$ cat src/rtl/wb_write_buffer.sv
// Write-back buffer: in-order FIFO of completed results feeding the register file write port.
// Latency 1 cycle from accept to rf_we; in_ready drops when full. Optional commit trace under WB_TRACE_EN.
module wb_write_buffer #(
    parameter int DEPTH = 4,
    parameter int PTR_W = 2
) (
    input  logic             clock,
    input  logic             reset,
    input  logic             in_valid,
    output logic             in_ready,
    input  logic [1:0]       in_kind,
    input  logic [4:0]       in_rd,
    input  logic [31:0]      in_data,
    input  logic [31:0]      in_pc,
    input  logic             drain_en,
    output logic             rf_we,
    output logic [4:0]       rf_waddr,
    output logic [31:0]      rf_wdata,
    output logic [31:0]      rf_pc,
    input  logic [4:0]       fwd_addr,
    output logic             fwd_hit,
    output logic [31:0]      fwd_data,
    output logic [PTR_W:0]   wb_count
);

    localparam logic [PTR_W:0] LP_FULL = (PTR_W+1)'(DEPTH);

    logic [4:0]       r_addr [DEPTH];
    logic [31:0]      r_data [DEPTH];
    logic [31:0]      r_pc   [DEPTH];
    logic [PTR_W-1:0] r_wr_ptr;
    logic [PTR_W-1:0] r_rd_ptr;
    logic [PTR_W:0]   r_count;
    logic             r_rf_we;
    logic [4:0]       r_rf_waddr;
    logic [31:0]      r_rf_wdata;
    logic [31:0]      r_rf_pc;

    logic             w_ready;
    logic             w_push;
    logic             w_pop;
    logic [4:0]       w_eff_addr;
    logic             w_fwd_hit;
    logic [31:0]      w_fwd_data;

    assign w_ready    = reset && (r_count != LP_FULL);
    assign w_eff_addr = (in_kind == 2'b10) ? 5'd31 : in_rd;
    // No-write kinds and r0 destinations are handshaken but never occupy a slot.
    assign w_push     = in_valid && w_ready && (in_kind != 2'b00) && (w_eff_addr != 5'd0);
    assign w_pop      = drain_en && (r_count != '0);

    assign in_ready = w_ready;
    assign wb_count = r_count;
    assign rf_we    = r_rf_we;
    assign rf_waddr = r_rf_waddr;
    assign rf_wdata = r_rf_wdata;
    assign rf_pc    = r_rf_pc;
    assign fwd_hit  = w_fwd_hit;
    assign fwd_data = w_fwd_data;

    always_ff @(posedge clock) begin
        if (w_push) begin
            r_addr[r_wr_ptr] <= w_eff_addr;
            r_data[r_wr_ptr] <= in_data;
            r_pc[r_wr_ptr]   <= in_pc;
        end
    end

    always_ff @(posedge clock) begin
        if (!reset) begin
            r_wr_ptr   <= '0;
            r_rd_ptr   <= '0;
            r_count    <= '0;
            r_rf_we    <= 1'b0;
            r_rf_waddr <= '0;
            r_rf_wdata <= '0;
            r_rf_pc    <= '0;
        end else begin
            if (w_push) begin
                r_wr_ptr <= r_wr_ptr + 1'b1;
            end
            if (w_pop) begin
                r_rf_we    <= 1'b1;
                r_rf_waddr <= r_addr[r_rd_ptr];
                r_rf_wdata <= r_data[r_rd_ptr];
                r_rf_pc    <= r_pc[r_rd_ptr];
                r_rd_ptr   <= r_rd_ptr + 1'b1;
`ifdef WB_TRACE_EN
                $display("@%h: $%d <= %h", r_pc[r_rd_ptr], r_addr[r_rd_ptr], r_data[r_rd_ptr]);
`endif
            end else begin
                r_rf_we <= 1'b0;
            end
            case ({w_push, w_pop})
                2'b10:   r_count <= r_count + 1'b1;
                2'b01:   r_count <= r_count - 1'b1;
                default: r_count <= r_count;
            endcase
        end
    end

    // Lowest priority first (output register, then oldest queued) so the youngest match wins.
    always_comb begin
        w_fwd_hit  = 1'b0;
        w_fwd_data = '0;
        if (fwd_addr != 5'd0) begin
            if (r_rf_we && (r_rf_waddr == fwd_addr)) begin
                w_fwd_hit  = 1'b1;
                w_fwd_data = r_rf_wdata;
            end
            for (int k = 0; k < DEPTH; k++) begin
                if (((PTR_W+1)'(k) < r_count) &&
                    (r_addr[r_rd_ptr + PTR_W'(k)] == fwd_addr)) begin
                    w_fwd_hit  = 1'b1;
                    w_fwd_data = r_data[r_rd_ptr + PTR_W'(k)];
                end
            end
        end
    end

endmodule

$ cat config.mk
export PLATFORM = asap7
export DESIGN_NAME = wb_write_buffer
export DESIGN_NICKNAME = d
export VERILOG_FILES = /design/src/rtl/wb_write_buffer.sv
export SDC_FILE = /design/constraint.sdc
export NUM_CORES = 1
export LEC_CHECK = 0
export BUFFER_PORTS_ARGS = -buffer_cell BUFx3_ASAP7_75t_R
export CORE_ASPECT_RATIO = 0.75
export CORE_MARGIN = 1
export CORE_UTILIZATION = 61
export CORNER = BC
export CTS_CLUSTER_SIZE = 8
export DETAILED_ROUTE_END_ITERATION = 10
export PLACE_DENSITY = 0.83
export SKIP_CTS_REPAIR_TIMING = 1
export SYNTH_ARGS = -nofsm -noshare
export SYNTH_HDL_FRONTEND = slang
export SYNTH_SLANG_ARGS = --single-unit
$ cat constraint.sdc
# times in ps, capacitances in fF
create_clock -name clock -period 340 [get_ports clock]
set_input_delay 34 -clock clock [delete_from_list [all_inputs] [get_ports clock]]
set_output_delay 34 -clock clock [all_outputs]
set_load 2 [all_outputs]
==> out/metrics.cfg, run 1 <==
[status]
outcome = finished, violations left
violations = negative setup slack

[routing]
dr_total_vias = 25300
dr_wl_m4_um = 1380
drcViolationCount = 0
viasPerCell = 8.13
drtIter0Drc = 666
wl_per_cell_um = 2.53
routed_wl_um = 7880
wl_m3_um = 3700
wl_m2_um = 2530
drtPass1Iterations = 4
ant_nets = 0
top_layer = M6

[synth]
syn_avg_cell_area_um2 = 0.115
synthesis.area_um2 = 301
synth_fp_nets = 2687
synth_cell_types = 34
async_reset_ff_share_pct = 0
synthCells = 2607
synth_seq_cells = 355
ys_seq_area_share_pct = 34.4
ys_warn_count = 1
synth_flop_cell = DFFHQNx1

[sta]
rsz0062_at_grt = true
hold_viol = 0
setup_tns_ps = -2848
drv_slew = 0
worst_pin_slew_ps = 278
fin_crit_sh_pct = 133
setup_viol = 33
relSlewSlack_pct = 13.0
clock.fmax_mhz = 2220
finalClockSkew_ps = 7.85
worst_slack_ps = -111
fin_crit_ps = 451

[pwr]
p_int_mw = 5.08
p_sw_share_pct = 31.3
p_switching_mw = 2.32
max-vdd-ir-drop_uv = 7180
power.total_mw = 7.40
seqPwrFrac_pct = 32.9
pwr-share-clk_pct = 29.8
power-per-cell-area_nw_per_um2 = 21100
p_leak_nw = 253
pwr-share-comb_pct = 37.3

[setup_path]
required_ps = 306
worstPathArrival_ps = 417
crit_path_end_kind = output port
reg2reg_to = rf_pc[7]
rr_startpoint = r_rd_ptr[0]
critPathSlowestCell = OA211x2
crit_chain = BUFx3 -> BUFx6f -> OA211x2 -> AO21x1 -> AO221x1 -> OA211x2 -> OA21x2 -> BUFx3
rr_worst_depth = 6
crit_path_start_kind = register
critPathMaxStageDelay_ps = 63
r2r_slack_ps = 13
path_class = reg2out
cp_max_fo = 116

[floorplanning]
io_pins = 187
die-area_um2 = 587
coreArea_um2 = 484
die_h_um = 21.2
start_util_pct = 62.2
die_w_um = 27.6
num_rows = 70

[finish]
fill_cells = 2352
seqCellArea_um2 = 104
mostFrequentLayoutCells = 501 x AO21x1, 351 x DFFHQNx1, 293 x INVx1
nets = 2987
drive_gt1_share_pct = 42.6
diodes = 0
final_common_cell = AO21x1
multi_input_area_um2 = 169
fin_cells = 3116
syn2layout_area_growth_pct = 16.4
final_util_pct = 72.4

[placement]
gp_congestion = 0.614
port-buffer-count = 186
hpwl_um = 4750
place_inst = 2817

[worst_hold_path]
hold_path_depth = 4
hold_class = in2reg
min_from = in_data[30]
holdPathEnd = r_data[0][30]

[grt]
grt.total_usage_pct = 14.8
grt_pass1_wl_um = 11300
overflow = 0
grt_pass1_vias = 21400
grt_max_degree = 137

[run]
max_cap_violations = 0

[clocking]
path_clk_slew_ps = 8
root_buffer = BUFx8
clockBufferDepth = 3
numCtsBuffers = 50
clk_latency_ps = 76
cts.sinks = 355
cts-htree-levels = 2
cts_tree = done

-- critical path: cells and delay by family, from the launching register on --
family	cells	cell delay, ps
AOI/OAI and AO/OA	5	145
buffers and inverters	3	66
DFF	1	49
-- state kept, by name (all words and copies together), names as in the netlist, named ones only --
name and cells:
r_wr_ptr 2, rf_pc 32, r_pc 128, r_data 128, wb_count 3, rf_waddr 5, rf_we 1, r_addr 20
r_rd_ptr 2, rf_wdata 32
-- Yosys cell counts, types with 5 or more instances --
| cell type | instances | area share [%] |
|---|---|---|
| AND2x2 | 239 | 6.9 |
| AND3x1 | 14 | 0.41 |
| AO21x1 | 501 | 15 |
| AO221x1 | 33 | 1.6 |
| AO22x1 | 34 | 1.5 |
| BUFx2 | 211 | 5.1 |
| BUFx3 | 6 | 0.17 |
| BUFx6f | 5 | 0.24 |
| DFFHQNx1 | 355 | 34 |
| INVx1 | 294 | 4.3 |
| NAND2x1 | 221 | 6.4 |
| NOR2x1 | 166 | 4.8 |
| NOR3x1 | 7 | 0.37 |
| OA211x2 | 261 | 10 |
| OA21x2 | 131 | 4.4 |
| OAI21x1 | 15 | 0.58 |
| OR2x2 | 23 | 0.67 |
| OR3x1 | 56 | 1.6 |
| XNOR2x2 | 10 | 0.53 |
-- layer usage --
layer,global-route usage [%],vias to the layer above
M1,-,9395
M2,35.1,13400
M3,28.7,2263
M4,5.15,306
M5,3.57,2
M6,0,0
M7,0,-
-- layout make-up --
cell class	count	area share, %
Clock buffer	82	5.14
Clock inverter	3	0.191
Inverter	295	3.71
Multi-Input combinational cell	1737	48.3
Sequential cell	355	29.6
Tap cell	176	1.46
Timing Repair Buffer	467	11.6
Timing Repair inverter	1	0.0250
-- power by group through the flow --
stage	sequential, mW	combinational [mW]	clock [mW]
after floorplan	2.43	2.17	0
after global placement	2.46	2.51	0
after detailed placement	2.46	2.54	0
after CTS	2.43	2.56	2.20
after global routing	2.45	2.85	2.26
final	2.44	2.76	2.20
-- cells by family after synthesis --
group | count (synthesis) | share of synthesized area, %
simple gates | 737 | 21.7
buf+inv | 517 | 9.82
xor+xnor | 11 | 0.586
flops | 355 | 34.4
compound gates | 987 | 33.5
-- worst max path at each step --
stage	end	slack, ps
after global placement	fwd_data[10]	7
after CTS	fwd_data[10]	-74
after global routing	fwd_data[24]	-108
final	fwd_data[24]	-111
after detailed placement	fwd_data[9]	5
after floorplan	fwd_data[0]	40
-- metrics by stage --
stage | hold slack, ps | area [um^2] | setup slack [ps]
5_1_grt | 0.870 | 350 | -108
4_1_cts | -29.7 | 332 | -74.5
3_5_place_dp | 44.2 | 314 | 5.31
3_3_place_gp | 44.2 | 314 | 6.54
2_1_floorplan | 37.6 | 301 | 40.1
6_report | 2.58 | 350 | -111
Note: power is estimated with default switching activity, not from simulation.
==> run 2, diff against run 1 <==
--- a/config.mk
+++ b/config.mk
@@ -13,6 +13,7 @@
 export CTS_CLUSTER_SIZE = 8
 export DETAILED_ROUTE_END_ITERATION = 10
 export PLACE_DENSITY = 0.83
+export SETUP_SLACK_MARGIN = 10.0
 export SKIP_CTS_REPAIR_TIMING = 1
 export SYNTH_ARGS = -nofsm -noshare
 export SYNTH_HDL_FRONTEND = slang
==> run 2 against run 1 <==
Compared with the run above:
- sequential share of layout area is essentially flat
- highest routed layer unchanged
- critical path depth is the same
- fmax shrank 0.23%
- critical endpoint is now fwd_data[29]
- combinational power is essentially flat
- the flow still finishes with violations (negative setup slack)
- global-route usage is the same
- register-to-register slack gained 7 ps
- clock power is essentially flat
==> out/metrics.cfg, run 2 (synthesis results as in run 1) <==
[floorplanning]
start_util_pct = 62.2  ; unchanged
die-area_um2 = 587  ; unchanged
num_rows = 70  ; unchanged
die_w_um = 27.6  ; unchanged
io_pins = 187  ; unchanged
coreArea_um2 = 484  ; unchanged
die_h_um = 21.2  ; unchanged

[setup_path]
required_ps = 306  ; about the same
path_class = reg2out
crit_path_start_kind = register
worstPathArrival_ps = 418  ; about the same
cp_max_fo = 116  ; unchanged
crit_path_end_kind = output port
rr_startpoint = r_rd_ptr[0]

[routing]
wl_per_cell_um = 2.53  ; about the same
drtPass1Iterations = 4  ; unchanged
ant_nets = 0  ; unchanged
dr_total_vias = 25300  ; +0.024%
wl_m3_um = 3700  ; about the same
routed_wl_um = 7880  ; about the same
viasPerCell = 8.13  ; about the same
wl_m2_um = 2540  ; +0.24%
top_layer = M6
dr_wl_m4_um = 1370  ; -0.29%
drtIter0Drc = 659  ; -1.1%
drcViolationCount = 0  ; unchanged

[worst_hold_path]
hold_class = in2reg
min_from = in_data[30]

[finish]
mostFrequentLayoutCells = 501 x AO21x1, 351 x DFFHQNx1, 293 x INVx1
diodes = 0  ; unchanged
nets = 2987  ; unchanged
final_common_cell = AO21x1
stdcell_area_um2 = 350  ; about the same
final_util_pct = 72.4  ; about the same
largestRegisters = r_data: 128 flops, r_pc: 128 flops
syn2layout_area_growth_pct = 16.4  ; about the same
drive_gt1_share_pct = 42.6  ; unchanged

[placement]
placed_area_um2 = 314  ; unchanged
hpwl_um = 4750  ; unchanged
port-buffer-count = 186  ; unchanged
gp_congestion = 0.614  ; unchanged

[pwr]
power-per-cell-area_nw_per_um2 = 21100  ; about the same
p_sw_share_pct = 31.3  ; about the same
power.total_mw = 7.40  ; about the same
max-vdd-ir-drop_uv = 7180  ; about the same
pwr-share-clk_pct = 29.8  ; about the same
pwr-share-comb_pct = 37.3  ; about the same
p_switching_mw = 2.31  ; -0.12%
seqPwrFrac_pct = 33.0  ; about the same
p_leak_nw = 254  ; about the same
p_int_mw = 5.08  ; about the same

[sta]
worst_pin_slew_ps = 272  ; -6.81 ps
rsz0062_at_grt = true
fin_crit_sh_pct = 133  ; +0.30 points
finalClockSkew_ps = 7.81  ; -0.0372 ps
clock.fmax_mhz = 2210  ; -0.23%
fin_crit_ps = 452  ; +1.03 ps
setup_viol = 33  ; unchanged
setup_tns_ps = -2780  ; +67.6 ps
drv_slew = 0  ; unchanged
hold_viol = 0  ; unchanged
relSlewSlack_pct = 15.1  ; +2.1 points
worst_slack_ps = -112  ; -1.03 ps

[clocking]
cts_tree = done
cts-htree-levels = 2  ; unchanged
clockBufferDepth = 3  ; unchanged
cts.sinks = 355  ; unchanged
clk_latency_ps = 76  ; about the same
root_buffer = BUFx8
path_clk_slew_ps = 8  ; about the same
numCtsBuffers = 50  ; unchanged

[grt]
grt_max_degree = 137  ; unchanged
grt.total_usage_pct = 14.8  ; unchanged
grt_pass1_vias = 21400  ; unchanged
overflow = 0  ; unchanged
grt_pass1_wl_um = 11300  ; unchanged

[status]
outcome = finished, violations left
violations = negative setup slack

[run]
max_cap_violations = 0  ; unchanged

run 2: changes by cell type in the layout (fill, tap and decap cells not counted):
cell and change:
BUFx12f -1, BUFx16f +1
run 2: metal layers:
| metal | vias up | track usage, % |
|---|---|---|
| M7 | - | 0 |
| M6 | 0 | 0 |
| M5 | 2 | 3.57 |
| M4 | 301 | 5.15 |
| M3 | 2280 | 28.7 |
| M2 | 13400 | 35.1 |
| M1 | 9395 | - |
run 2: power by group through the flow:
stage | Combinational, mW | Clock (mW) | Sequential [mW]
after global placement | 2.51 | 0 | 2.46
after detailed placement | 2.54 | 0 | 2.46
after CTS | 2.56 | 2.20 | 2.43
after floorplan | 2.17 | 0 | 2.43
final | 2.76 | 2.20 | 2.44
after global routing | 2.85 | 2.26 | 2.45
run 2: cell type report:
cell class,instances,area (um^2)
Sequential cell,355,104
Inverter,295,13.0
Clock inverter,3,0.671
Tap cell,176,5.13
Timing Repair inverter,1,0.0875
Clock buffer,82,18.0
Timing Repair Buffer,467,40.6
Fill cell,2352,133
Multi-Input combinational cell,1737,169
run 2: through the flow:
step	std cells	hold WS, ps	setup slack [ps]
floorplan	2607	37.6	40.1
global placement	2817	44.2	6.54
detailed placement	2817	44.2	5.31
CTS	2902	-29.7	-74.5
global route	3116	0.870	-108
finish	3116	2.05	-112
run 2: worst max-delay path: stages, from the launching register on:
cell	delay, ps
DFFHQNx3	49
BUFx3	21
BUFx6f	30
OA211x2	62
AO21x1	20
AO221x1	21
OA211x2	27
OA21x2	18
BUFx3	14
run 2: final timing paths:
path | endpoint | depth (start not counted) | slack [ps]
max | fwd_data[29] | 8 | -112
min | r_data[0][30] | 4 | 2
max reg2reg | rf_pc[7] | 6 | 20
min reg2reg | r_pc[1][25] | 2 | 45
